[src/rtl/mdu_pkg.sv]
// Shared types and helpers for the multicycle multiply/divide unit.
// Build option: MDU_HILO_WRITE_EN adds mthi/mtlo write ports on the top.
package mdu_pkg;

    // Default operand width of the core datapath.
    localparam int MDU_WIDTH = 32;
    // Iteration counter width for the default operand width.
    localparam int CNT_W     = $clog2(MDU_WIDTH);

    typedef enum logic [1:0] {
        MULT  = 2'd0,
        MULTU = 2'd1,
        DIV   = 2'd2,
        DIVU  = 2'd3
    } op_t;

    typedef enum logic [1:0] {
        IDLE = 2'd0,
        RUN  = 2'd1,
        FIX  = 2'd2,
        DONE = 2'd3
    } state_t;

    // Magnitude of a default-width operand; unsigned operands pass through.
    function automatic logic [MDU_WIDTH-1:0] abs_w(input logic [MDU_WIDTH-1:0] v,
                                                   input logic                 is_signed);
        return (is_signed && v[MDU_WIDTH-1]) ? -v : v;
    endfunction

endpackage

[src/rtl/mdu_iter_step.sv]
// One iteration of the multicycle datapath, purely combinational.
// Multiply: radix-2 shift-add, accumulator = {partial product, multiplier}.
// Divide: restoring shift-subtract, accumulator = {remainder, dividend/quotient}.
module mdu_iter_step #(
    parameter int WIDTH = 32
) (
    input  logic                 i_is_div,
    input  logic [2*WIDTH-1:0]   i_acc,
    input  logic [WIDTH-1:0]     i_opnd,
    output logic [2*WIDTH-1:0]   o_acc
);

    logic [WIDTH:0] w_sum;
    logic [WIDTH:0] w_rem_sh;
    logic [WIDTH:0] w_diff;

    // Compute both candidate updates and select by op class.
    always_comb begin
        // Add multiplicand into the upper half when the current multiplier bit is set;
        // keep the carry so the right shift brings it back in.
        w_sum    = {1'b0, i_acc[2*WIDTH-1:WIDTH]} + (i_acc[0] ? {1'b0, i_opnd} : {(WIDTH+1){1'b0}});
        // Remainder shifted left with the next dividend bit; needs WIDTH+1 bits.
        w_rem_sh = i_acc[2*WIDTH-1:WIDTH-1];
        // MSB of the difference is the borrow: set when remainder < divisor.
        w_diff   = w_rem_sh - {1'b0, i_opnd};
        o_acc    = {w_sum, i_acc[WIDTH-1:1]};
        if (i_is_div) begin
            if (!w_diff[WIDTH]) begin
                o_acc = {w_diff[WIDTH-1:0], i_acc[WIDTH-2:0], 1'b1};
            end else begin
                o_acc = {w_rem_sh[WIDTH-1:0], i_acc[WIDTH-2:0], 1'b0};
            end
        end
    end

endmodule

[src/rtl/mult_div_unit.sv]
// Multicycle multiply/divide unit with HI/LO result registers.
// Signed ops run on magnitudes and are sign-corrected in a FIX cycle.
// Build option: MDU_HILO_WRITE_EN adds i_hi_wr/i_lo_wr/i_wr_data (mthi/mtlo).
module mult_div_unit
    import mdu_pkg::*;
#(
    parameter int WIDTH = MDU_WIDTH
) (
    input  logic             i_clock,
    input  logic             i_res,
    input  logic             i_start,
    input  op_t              i_op,
    input  logic [WIDTH-1:0] i_a,
    input  logic [WIDTH-1:0] i_b,
    output logic             o_busy,
    output logic             o_done,
    output logic             o_div_zero,
    output logic [WIDTH-1:0] o_hi,
    output logic [WIDTH-1:0] o_lo
`ifdef MDU_HILO_WRITE_EN
    ,
    input  logic             i_hi_wr,
    input  logic             i_lo_wr,
    input  logic [WIDTH-1:0] i_wr_data
`endif
);

    localparam int CW = (WIDTH > 1) ? $clog2(WIDTH) : 1;
    localparam logic [CW-1:0] LAST_IT = CW'(WIDTH - 1);

    state_t               r_state;
    state_t               w_next;
    logic [CW-1:0]        r_cnt;
    op_t                  r_op;
    logic [2*WIDTH-1:0]   r_acc;
    logic [WIDTH-1:0]     r_opnd;
    logic                 r_neg_lo;   // negate product / quotient
    logic                 r_neg_hi;   // negate remainder (dividend was negative)
    logic                 r_dz;
    logic [WIDTH-1:0]     r_hi;
    logic [WIDTH-1:0]     r_lo;

    logic                 w_in_div;
    logic                 w_in_signed;
    logic                 w_a_neg;
    logic                 w_b_neg;
    logic [WIDTH-1:0]     w_a_mag;
    logic [WIDTH-1:0]     w_b_mag;
    logic                 w_b_zero;
    logic                 w_r_div;
    logic [2*WIDTH-1:0]   w_step;
    logic [2*WIDTH-1:0]   w_prod_fix;
    logic [WIDTH-1:0]     w_quo_fix;
    logic [WIDTH-1:0]     w_rem_fix;

    // Decode the incoming request and form operand magnitudes.
    always_comb begin
        w_in_div    = (i_op == DIV) || (i_op == DIVU);
        w_in_signed = (i_op == MULT) || (i_op == DIV);
        w_a_neg     = w_in_signed & i_a[WIDTH-1];
        w_b_neg     = w_in_signed & i_b[WIDTH-1];
        w_a_mag     = w_a_neg ? -i_a : i_a;
        w_b_mag     = w_b_neg ? -i_b : i_b;
        w_b_zero    = (i_b == '0);
    end

    // Sign correction applied to the finished magnitude result.
    always_comb begin
        w_r_div    = (r_op == DIV) || (r_op == DIVU);
        w_prod_fix = r_neg_lo ? -r_acc : r_acc;
        w_quo_fix  = r_neg_lo ? -r_acc[WIDTH-1:0] : r_acc[WIDTH-1:0];
        w_rem_fix  = r_neg_hi ? -r_acc[2*WIDTH-1:WIDTH] : r_acc[2*WIDTH-1:WIDTH];
    end

    mdu_iter_step #(.WIDTH(WIDTH)) u_step (
        .i_is_div (w_r_div),
        .i_acc    (r_acc),
        .i_opnd   (r_opnd),
        .o_acc    (w_step)
    );

    // State register.
    always_ff @(posedge i_clock or negedge i_res) begin
        if (!i_res) begin
            r_state <= IDLE;
        end else begin
            r_state <= w_next;
        end
    end

    // Next-state logic; divide by zero skips straight to DONE.
    always_comb begin
        w_next = r_state;
        case (r_state)
            IDLE: begin
                if (i_start) begin
                    w_next = (w_in_div && w_b_zero) ? DONE : RUN;
                end
            end
            RUN:     if (r_cnt == LAST_IT) w_next = FIX;
            FIX:     w_next = DONE;
            DONE:    w_next = IDLE;
            default: w_next = IDLE;
        endcase
    end

    // Datapath: latch request, iterate, then load HI/LO at the end of FIX.
    always_ff @(posedge i_clock or negedge i_res) begin
        if (!i_res) begin
            r_cnt    <= '0;
            r_op     <= MULT;
            r_acc    <= '0;
            r_opnd   <= '0;
            r_neg_lo <= 1'b0;
            r_neg_hi <= 1'b0;
            r_dz     <= 1'b0;
            r_hi     <= '0;
            r_lo     <= '0;
        end else begin
            case (r_state)
                IDLE: begin
                    if (i_start) begin
                        r_op     <= i_op;
                        r_cnt    <= '0;
                        r_acc    <= w_in_div ? {{WIDTH{1'b0}}, w_a_mag} : {{WIDTH{1'b0}}, w_b_mag};
                        r_opnd   <= w_in_div ? w_b_mag : w_a_mag;
                        r_neg_lo <= w_a_neg ^ w_b_neg;
                        r_neg_hi <= w_in_div & w_a_neg;
                        r_dz     <= w_in_div & w_b_zero;
                    end
                end
                RUN: begin
                    r_acc <= w_step;
                    r_cnt <= (r_cnt == LAST_IT) ? '0 : r_cnt + CW'(1);
                end
                FIX: begin
                    if (w_r_div) begin
                        r_hi <= w_rem_fix;
                        r_lo <= w_quo_fix;
                    end else begin
                        r_hi <= w_prod_fix[2*WIDTH-1:WIDTH];
                        r_lo <= w_prod_fix[WIDTH-1:0];
                    end
                end
                default: ;
            endcase
`ifdef MDU_HILO_WRITE_EN
            // mthi/mtlo only take effect while idle.
            if (r_state == IDLE) begin
                if (i_hi_wr) r_hi <= i_wr_data;
                if (i_lo_wr) r_lo <= i_wr_data;
            end
`endif
        end
    end

    assign o_busy     = (r_state == RUN) || (r_state == FIX);
    assign o_done     = (r_state == DONE);
    assign o_div_zero = (r_state == DONE) && r_dz;
    assign o_hi       = r_hi;
    assign o_lo       = r_lo;

endmodule

[config.mk]
export PLATFORM = ihp-sg13g2
export DESIGN_NAME = mult_div_unit
export DESIGN_NICKNAME = d
export VERILOG_FILES = /design/src/rtl/mdu_pkg.sv /design/src/rtl/mdu_iter_step.sv /design/src/rtl/mult_div_unit.sv
export SDC_FILE = /design/constraint.sdc
export NUM_CORES = 1
export LEC_CHECK = 0
export ABC_CLOCK_PERIOD_IN_PS = 2690
export BUFFER_PORTS_ARGS = -buffer_cell sg13g2_buf_4
export CORE_UTILIZATION = 57
export CTS_BUF_LIST = sg13g2_buf_8
export DETAILED_ROUTE_END_ITERATION = 6
export PLACE_DENSITY = 0.77
export SLEW_MARGIN = 20
export SYNTH_ARGS = -nofsm -noshare
export SYNTH_HDL_FRONTEND = slang
export SYNTH_SLANG_ARGS = --single-unit
[constraint.sdc]
create_clock -name i_clock -period 2.69 [get_ports i_clock]
set_input_delay 0.1345 -clock i_clock [delete_from_list [all_inputs] [get_ports i_clock]]
set_output_delay 0.1345 -clock i_clock [all_outputs]
set_load 0.02 [all_outputs]
==> results of run 1 <==
layout make-up:
type / count / share of cell area (%)
Multi-Input combinational cell: 1670 / 52.2
Inverter: 78 / 1.31
Clock inverter: 11 / 0.185
Timing Repair Buffer: 559 / 16.9
Clock buffer: 49 / 3.56
Sequential cell: 171 / 25.9
layer usage:
metal	vias to the layer above	wire length, um	share of wire (%)	track usage [%]
Metal2	7633	32800	47	33.4
Metal4	14	6090	8.7	0.972
Metal1	8279	-	-	-
Metal5	-	193	0.28	0
Metal3	922	30700	44	21.4
kinds of logic after synthesis:
kind of cell    Yosys count  synth area share [%]
compound gates          554                  19.7
simple gates            868                  27.3
xor+xnor                208                  10.8
buf+inv                 352                  9.50
mux                      40                  2.61
flops                   171                  30.1
path summary, 6_finish.rpt:
kind / slack [ns] / startpoint / endpoint / cells after the start
setup / recovery: -0.15 / r_acc[36] / r_acc[61] / 22
hold / removal: 0.05 / i_start / r_state[0] / 3
setup reg to reg: -0.15 / r_acc[36] / r_acc[61] / 22
hold reg to reg: 0.28 / o_hi[26] / o_hi[26] / 2
max in group asynchronous: 1.78 / i_res / r_acc[40] / 5
min in group asynchronous: 0.07 / i_res / o_lo[14] / 1
cell usage after synthesis (48+ instances only):
| cell | number |
|---|---|
| nand2_1 | 289 |
| o21ai_1 | 284 |
| buf_1 | 235 |
| dfrbpq_1 | 171 |
| nor2_1 | 156 |
| xnor2_1 | 145 |
| a21oi_1 | 140 |
| nand3_1 | 92 |
| inv_1 | 78 |
| xor2_1 | 63 |
| a22oi_1 | 55 |
| nand2b_1 | 49 |
| nor2b_1 | 48 |
state kept, by name (all words and copies together) (netlist names):
signal    cells
r_cnt         5
o_hi         32
r_opnd       32
r_neg_lo      1
r_neg_hi      1
o_lo         32
r_dz          1
r_acc        64
r_op          1
r_state       2
power groups by stage:
stage / combinational, mW / clock, mW / sequential [mW]
finish: 9.83 / 2.17 / 5.26
detailed placement: 8.98 / 0 / 5.25
global placement: 8.67 / 0 / 5.23
floorplan: 6.90 / 0 / 4.76
global route: 10.7 / 2.29 / 5.33
CTS: 9.38 / 2.17 / 5.23
tightest hold or removal path: cells and delay by family:
family	cells	cell delay, ns
compound gates	2	0.10
buf+inv	1	0.08
timing repair:
| item | CTS | global route |
|---|---|---|
| gates cloned | 0 | 0 |
| setup endpoints to repair | 33 | 62 |
| gates resized for setup | 22 | 34 |
| setup buffers | 21 | 18 |
| pin swaps | 45 | 59 |
==> results.yml, run 1 <==
status:
  status: "finished, violations left"
  violations: "fanout limit, setup timing"
sta:
  setup_tns_ns: -2.60
  grt_setup_unrepaired: "yes"
  setup_viol: 30
  worstMarginPinSlew_ns: 0.496
  period_minus_slack_ns: 2.84
  hold_violations: 0
  holdWs_ns: 0.0546
  drv_fanout: 1
  drv_slew: 0
  min_period_over_period_pct: 106
  relSlewSlack_pct: 80.2
  max_freq_mhz: 352
  layout_setup_ws_ns: -0.151
  skew_ns: 0.00878
clock_network:
  cts.sinks: 171
  clk_latency_ns: 0.31
  cts_made_buffers: 49
  htreeDepth: 5
  cts_tree: "built"
  clkTransAtPathRegs_ns: 0.03
  cts_hold_buf: 0
  clk_path_buf_depth: 3
  root_buffer: "buf_8"
cells_and_area:
  final_common_cell: "buf_1"
  num-fill-cells: 2467
  antenna_cells: 0
  instances_no_fill: 2538
  final_layout_size_suffix_gt1_share_pct: 10.8
  final_cell_mix: "buf_1 (374), nand2_1 (288), o21ai_1 (284)"
  multi_input_area_um2: 16900
  design_area_um2: 32400
  area_delta_synth_final_pct: 16.5
  utilization_pct: 67.1
  seqCellArea_um2: 8390
  nNetsFinal: 2598
setup_path:
  crit_buf_inv: 7
  cp_top_family: "compound AO/OA/AOI/OAI gates"
  path_cells: "buf_2 > nand2b_1 > a221oi_1 > a21o_1 > a221oi_1 > buf_2 > o21ai_1 > buf_1 > or3_1 > nand4_1 > buf_4 > a221oi_1 > or4_1 > a21oi_2 > o21ai_1 > nand3_1 > xnor2_1 > buf_4 > buf_1 > buf_8 > o21ai_1 > nand4_1"
  crit_arrival_ns: 3.01
  cpMaxStageDelayCell: "a221oi_1"
  critical_path_class: "reg2reg"
  end_kind: "flop"
  slowest_delay_ns: 0.21
  startpoint_type: "flop"
  required_ns: 2.86
  crit_fanout: 5
die:
  core-area_um2: 48300
  row_count: 58
  io_pins: 136
  well_tap_count: 0
  fp.dieArea_um2: 65500
  initial_core_util_pct: 57.6
  die_h_um: 256
  die_w_um: 256
place:
  pre_cts_ws_ns: -0.186
  buffer_ports.inserted: 135
  dpl-instance-area_um2: 30600
  placedCellCount: 2446
  routabilityCongestion: 0.595
  dpl.hpwl_um: 56200
yosys:
  synth.area.top_cells: "dfrbpq_1 (30%), o21ai_1 (9.3%), xnor2_1 (7.6%)"
  synth_nets: 2262
  ys_seq_area_share_pct: 30.1
  synthDistinctLibCells: 34
  yosysTopAreaCell: "dfrbpq_1"
  synth_top_area_share_pct: 30.1
  netlist_area_um2: 27800
  synth_warnings: 1
  synth-seq-cells: 171
  synth_cells: 2193
  avgSynthCellArea_um2: 12.7
  synth_flop_cell: "dfrbpq_1"
global_routing:
  grt_usage_pct: 13.6
  grt_antenna_before_repair: 0
  grt_max_degree: 17
  grt_pass1_wl_um: 106000
  overflow: 0
  grt_pass1_vias: 15700
pwr:
  comb_power_share_pct: 56.9
  ir_worst_vdd_uv: 16100
  swShare_pct: 40.5
  p_switching_mw: 6.99
  intPower_mw: 10.3
  finalPower_mw: 17.3
  sequentialPowerShare_pct: 30.5
  power_density_nw_per_um2: 532
  power_leakage_nw: 1190
  clkPwrFrac_pct: 12.6
routing:
  drtIter0Drc: 1457
  ant_nets: 0
  first_pass_iters: 5
  drc_errors: 0
  avgRoutedWirePerCell_um: 27.5
  wl_um: 69800
  vias_per_cell: 6.64
  route.vias.total: 16800
worst_hold_path:
  hp-class: "in2reg"
job:
  cap_viol_max_count: 0
No activity file was read; power rests on OpenSTA's default activity.
==> run 2, diff against run 1 <==
--- a/config.mk
+++ b/config.mk
@@ -5,7 +5,7 @@
 export SDC_FILE = /design/constraint.sdc
 export NUM_CORES = 1
 export LEC_CHECK = 0
-export ABC_CLOCK_PERIOD_IN_PS = 2690
+export ABC_CLOCK_PERIOD_IN_PS = 2500
 export BUFFER_PORTS_ARGS = -buffer_cell sg13g2_buf_4
 export CORE_UTILIZATION = 57
 export CTS_BUF_LIST = sg13g2_buf_8
==> constraint.sdc (replaced) <==
create_clock -name i_clock -period 2.5 [get_ports i_clock]
set_input_delay 0.125 -clock i_clock [delete_from_list [all_inputs] [get_ports i_clock]]
set_output_delay 0.125 -clock i_clock [all_outputs]
set_load 0.05 [all_outputs]
==> run 2 against run 1 <==
Die area is the same. Sequential power increased by 6.5%. Via count rose by 4.9%. Register-to-register slack worse by 0.27 ns. The run still ends with fanout limit, setup timing unresolved. Cell area grew 3.6%.
==> results.yml, run 2 (same netlist as run 1, synthesis figures left out) <==
status:
  status: "finished, violations left"
  violations: "fanout limit, setup timing"
cells_and_area:
  nNetsFinal: 2716
  final_layout_size_suffix_gt1_share_pct: 11.9
  final_cell_mix: "buf_1 (473), nand2_1 (284), o21ai_1 (284)"
  design_area_um2: 33600
  final_common_cell: "buf_1"
  antenna_cells: 0
  area_delta_synth_final_pct: 20.7
  regMostFlops: "r_acc"
  largest_reg_flops: 64
routing:
  ant_nets: 0
  route.vias.total: 17700
  drtIter0Drc: 1503
  first_pass_iters: 5
  drc_errors: 0
  vias_per_cell: 6.65
  avgRoutedWirePerCell_um: 28.1
  wl_um: 74500
place:
  buffer_ports.inserted: 135
  dpl.hpwl_um: 57300
  routabilityCongestion: 0.584
  pre_cts_ws_ns: -0.515
  dpl-instance-area_um2: 31100
die:
  core-area_um2: 48300
  die_h_um: 256
  fp.dieArea_um2: 65500
  well_tap_count: 0
  initial_core_util_pct: 57.6
  die_w_um: 256
  row_count: 58
  io_pins: 136
pwr:
  power_density_nw_per_um2: 576
  power_leakage_nw: 1140
  finalPower_mw: 19.3
  ir_worst_vdd_uv: 13200
worst_hold_path:
  hp-class: "in2reg"
global_routing:
  grt_usage_pct: 14.7
  grt_pass1_vias: 16600
  grt_max_degree: 17
  grt_pass1_wl_um: 114000
  overflow: 0
  grt_antenna_before_repair: 0
sta:
  relSlewSlack_pct: 81.5
  layout_setup_ws_ns: -0.424
  period_minus_slack_ns: 2.92
  hold_violations: 0
  skew_ns: 0.0154
  setup_viol: 61
  min_period_over_period_pct: 117
  grt_setup_unrepaired: "yes"
  worstMarginPinSlew_ns: 0.465
  drv_slew: 0
  max_freq_mhz: 342
  drv_fanout: 1
  holdWs_ns: 0.0499
setup_path:
  endpoint: "r_acc[43]"
  crit_fanout: 5
  reg2reg_slack_ns: -0.42
  r2r_start: "r_acc[31]"
  crit_start: "r_acc[31]"
  required_ns: 2.68
  reg2reg_depth: 20
  critical_path_class: "reg2reg"
  crit_arrival_ns: 3.11
  end_kind: "flop"
  cpMaxStageDelayCell: "or4_1"
  critPathMostFrequentCell: "a221oi_1"
  r2r-end: "r_acc[43]"
  path_cells: "nand2b_1 > a221oi_1 > buf_2 > nor2b_2 > a221oi_1 > buf_2 > o21ai_1 > or2_1 > a221oi_1 > buf_2 > a221oi_1 > or4_1 > a221oi_1 > o21ai_1 > nand3_1 > xnor2_1 > buf_8 > buf_1 > mux2_1 > nand3_1"
  slowest_delay_ns: 0.27
  startpoint_type: "flop"
clock_network:
  clkTransAtPathRegs_ns: 0.03
  root_buffer: "buf_8"
  clk_latency_ns: 0.31
  cts_made_buffers: 49
  cts.sinks: 171
  cts_tree: "built"
  clk_path_buf_depth: 3
  htreeDepth: 5
job:
  cap_viol_max_count: 0
==> run 2: cell count changes in the layout (fill, tap and decap cells not counted), moves of 2 or more <==
cell     previous run  this run
nor2_2              2         6
buf_2              28        43
nor3_2              3         5
nor2_1            155       151
nor2b_2             1         3
a21oi_2             9        23
nand2_1           288       284
buf_16              3         8
nor3_1             40        38
nor2b_1            47        45
buf_1             374       473
a21oi_1           131       117
nand2_2             1         5
==> run 2: how the worst min path moves through the flow <==
stage,start,to,cells after the start
2_1_floorplan,i_res,o_hi[0],0
3_3_place_gp,o_hi[5],o_hi[5],2
3_5_place_dp,o_hi[21],o_hi[21],2
4_1_cts,i_start,r_state[0],3
5_1_grt,i_start,r_state[0],3
6_report,i_start,r_state[0],3
==> run 2: where the power goes <==
| group | internal, mW | switching (mW) |
|---|---|---|
| Sequential | 4.98 | 0.623 |
| Combinational | 5.03 | 6.34 |
| Clock | 1.45 | 0.923 |
| Total | 11.5 | 7.89 |
==> run 2: layout make-up <==
class                   count  area [um^2]
repair buffers            677         6530
clock buffers              49         1160
fillers                  2366        14700
inverters                  78          425
multi-input cells        1670        17000
clock inverters            11         59.9
flip-flops and latches    171         8390
==> run 2: per-layer routing <==
layer / wire length [um] / up-vias / GRT usage, %
Metal5: 180 / - / 0
Metal1: - / 8499 / -
Metal2: 34400 / 8090 / 35.6
Metal3: 32600 / 1058 / 22.9
Metal4: 7340 / 28 / 1.63
==> run 2: through the flow <==
stage / instances / TNS [ns] / utilization, %
after floorplan: 2193 / -5.26 / -
after global placement: 2519 / -12.60 / 64.4
after detailed placement: 2519 / -20.49 / 64.4
after CTS: 2669 / -12.67 / 69.4
after global routing: 2656 / -25.99 / 69.6
final: 2656 / -14.60 / 69.6
==> run 2: what timing repair did <==
| action | 4_1_cts | 5_1_grt |
|---|---|---|
| resized for setup | 66 | 45 |
| hold buffers | 0 | 0 |
| pin swaps | 50 | 76 |
| setup endpoints to repair | 65 | 82 |
| gates cloned | 0 | 0 |
| setup buffers | 111 | 31 |
==> run 2: critical path: cells and delay by family, from the launching register on <==
kind	cells	cell delay [ns]
compound gates	7	0.95
xor+xnor	1	0.20
buf+inv	5	0.69
flops	1	0.17
mux	1	0.15
simple gates	6	0.65
==> run 3, diff against run 2 <==
--- a/config.mk
+++ b/config.mk
@@ -5,13 +5,12 @@
 export SDC_FILE = /design/constraint.sdc
 export NUM_CORES = 1
 export LEC_CHECK = 0
-export ABC_CLOCK_PERIOD_IN_PS = 2500
+export ABC_CLOCK_PERIOD_IN_PS = 3700
 export BUFFER_PORTS_ARGS = -buffer_cell sg13g2_buf_4
-export CORE_UTILIZATION = 57
+export CORE_UTILIZATION = 60
 export CTS_BUF_LIST = sg13g2_buf_8
 export DETAILED_ROUTE_END_ITERATION = 6
-export PLACE_DENSITY = 0.77
-export SLEW_MARGIN = 20
+export PLACE_DENSITY = 0.78
 export SYNTH_ARGS = -nofsm -noshare
 export SYNTH_HDL_FRONTEND = slang
 export SYNTH_SLANG_ARGS = --single-unit
==> constraint.sdc (replaced) <==
create_clock -name i_clock -period 3.7 [get_ports i_clock]
set_input_delay 0.185 -clock i_clock [delete_from_list [all_inputs] [get_ports i_clock]]
set_output_delay 0.185 -clock i_clock [all_outputs]
set_load 0.05 [all_outputs]
==> run 3 against run 2 <==
Largest cell class unchanged. Sequential cell count unchanged. Global-route usage down 1.1 points. Largest power group unchanged. The run ends with fanout limit unresolved. Final cell count down 12%. Register-to-register slack better by 0.66 ns. Core utilization down 2.6 points. Maximum frequency down 16%. Worst hold slack better by 0.055 ns.
==> results.yml, run 3 (same netlist as run 1, synthesis figures left out) <==
clock_network:
  clk_path_buf_depth: 3
  cts_hold_buf: 0
  clk_latency_ns: 0.31
  htreeDepth: 5
  root_buffer: "buf_8"
  clkTransAtPathRegs_ns: 0.03
  cts.sinks: 171
  cts_made_buffers: 49
  cts_tree: "built"
setup_path:
  required_ns: 3.87
  slowest_delay_ns: 0.37
  startpoint_type: "flop"
  path_cells: "nand2b_1 > a221oi_1 > o21ai_1 > a221oi_1 > buf_2 > o21ai_1 > or2_1 > a221oi_1 > a221oi_1 > or4_1 > a221oi_1 > o21ai_1 > nand3_1 > xnor2_1 > buf_1 > buf_1 > or4_1 > nand4_1"
  cp_top_family: "compound AO/OA/AOI/OAI gates"
  crit_fanout: 8
  critPathMostFrequentCell: "a221oi_1"
  end_kind: "flop"
  crit_buf_inv: 3
  crit_arrival_ns: 3.64
  critical_path_class: "reg2reg"
  cpMaxStageDelayCell: "a221oi_1"
cells_and_area:
  final_common_cell: "nand2_1"
  antenna_cells: 0
  regMostFlops: "r_acc"
  instances_no_fill: 2347
  design_area_um2: 30500
  area_delta_synth_final_pct: 9.52
  nNetsFinal: 2407
  final_cell_mix: "nand2_1 (289), o21ai_1 (284), buf_1 (230)"
  largest_reg_flops: 64
  final_layout_size_suffix_gt1_share_pct: 8.48
global_routing:
  grt_antenna_before_repair: 0
  grt_pass1_wl_um: 101000
  grt_usage_pct: 13.6
  overflow: 0
  grt_pass1_vias: 15000
  grt_max_degree: 17
sta:
  period_minus_slack_ns: 3.47
  drv_slew: 0
  setup_viol: 0
  skew_ns: 0.0123
  hold_violations: 0
  worstMarginPinSlew_ns: 0.506
  relSlewSlack_pct: 79.8
  setup_tns_ns: 0
  layout_setup_ws_ns: 0.233
  drv_fanout: 1
  max_freq_mhz: 288
  min_period_over_period_pct: 93.7
die:
  well_tap_count: 0
  initial_core_util_pct: 61.2
  die_w_um: 250
  row_count: 56
  fp.dieArea_um2: 62700
  core-area_um2: 45500
  io_pins: 136
  die_h_um: 250
place:
  pre_cts_ws_ns: 0.191
  buffer_ports.inserted: 135
  dpl-instance-area_um2: 29200
  placedCellCount: 2284
  dpl.hpwl_um: 53200
  routabilityCongestion: 0.589
routing:
  first_pass_iters: 5
  wl_metal2_um: 31200
  route.vias.total: 16000
  drtIter0Drc: 1266
  wl_um: 65500
  vias_per_cell: 6.83
  wl_metal3_um: 30100
  wl_metal4_um: 4150
  drc_errors: 0
  avgRoutedWirePerCell_um: 27.9
  ant_nets: 0
worst_hold_path:
  hp-class: "in2async"
job:
  cap_viol_max_count: 0
pwr:
  ir_worst_vdd_uv: 9460
  finalPower_mw: 11.4
  power_leakage_nw: 1110
  power_density_nw_per_um2: 375
status:
  status: "finished, violations left"
  violations: "fanout limit"
==> run 3: worst reg2reg max path, delay by kind of cell, from the launching register on <==
kind	cells	stage delay [ns]
AO/OA/AOI/OAI	8	1.56
XOR/XNOR	1	0.11
buffers and inverters	3	0.58
flip-flops	1	0.26
AND/OR/NAND/NOR	6	0.84
==> run 3: per-stage QoR <==
step                hold WS [ns]  utilization (%)
floorplan                  0.268                -
global placement           0.274             64.3
detailed placement         0.279             64.3
CTS                       0.0788             66.9
global route              0.0679             67.0
finish                     0.105             67.0
==> run 3: where the power goes <==
group / total (mW) / switching, mW / internal (mW)
logic: 5.99 / 3.64 / 2.35
registers: 3.88 / 0.526 / 3.36
clock network: 1.57 / 0.592 / 0.979
==> run 3: timing repair <==
action	CTS	global route
setup buffers	0	3
gates resized for setup	0	0
setup endpoints to repair	0	25
==> run 3: worst paths after layout <==
path	startpoint	endpoint	slack, ns	cells past startpoint
min reg2reg	o_hi[28]	o_hi[28]	0.28	2
max in group asynchronous	i_res	r_opnd[7]	2.62	5
min in group i_clock	i_start	r_state[1]	0.11	3
max reg2reg	r_opnd[1]	r_acc[45]	0.23	18
min	i_res	o_lo[19]	0.10	1
max	r_opnd[1]	r_acc[45]	0.23	18
==> run 3: cell type report <==
cell class	instances	area, um^2
clock inverter	11	59.9
clock buffer	49	1160
inverter	78	425
timing repair buffer	368	3660
multi-input combinational	1670	16800
fill	2342	15000
sequential	171	8380
==> run 3: routing by layer <==
metal   vias to the layer above  track usage, %  share of wire (%)
Metal4                       10           0.561                6.3
Metal2                     7422            32.7                 48
Metal1                     7869               -                  -
Metal5                        -               0              0.073
Metal3                      731            22.2                 46
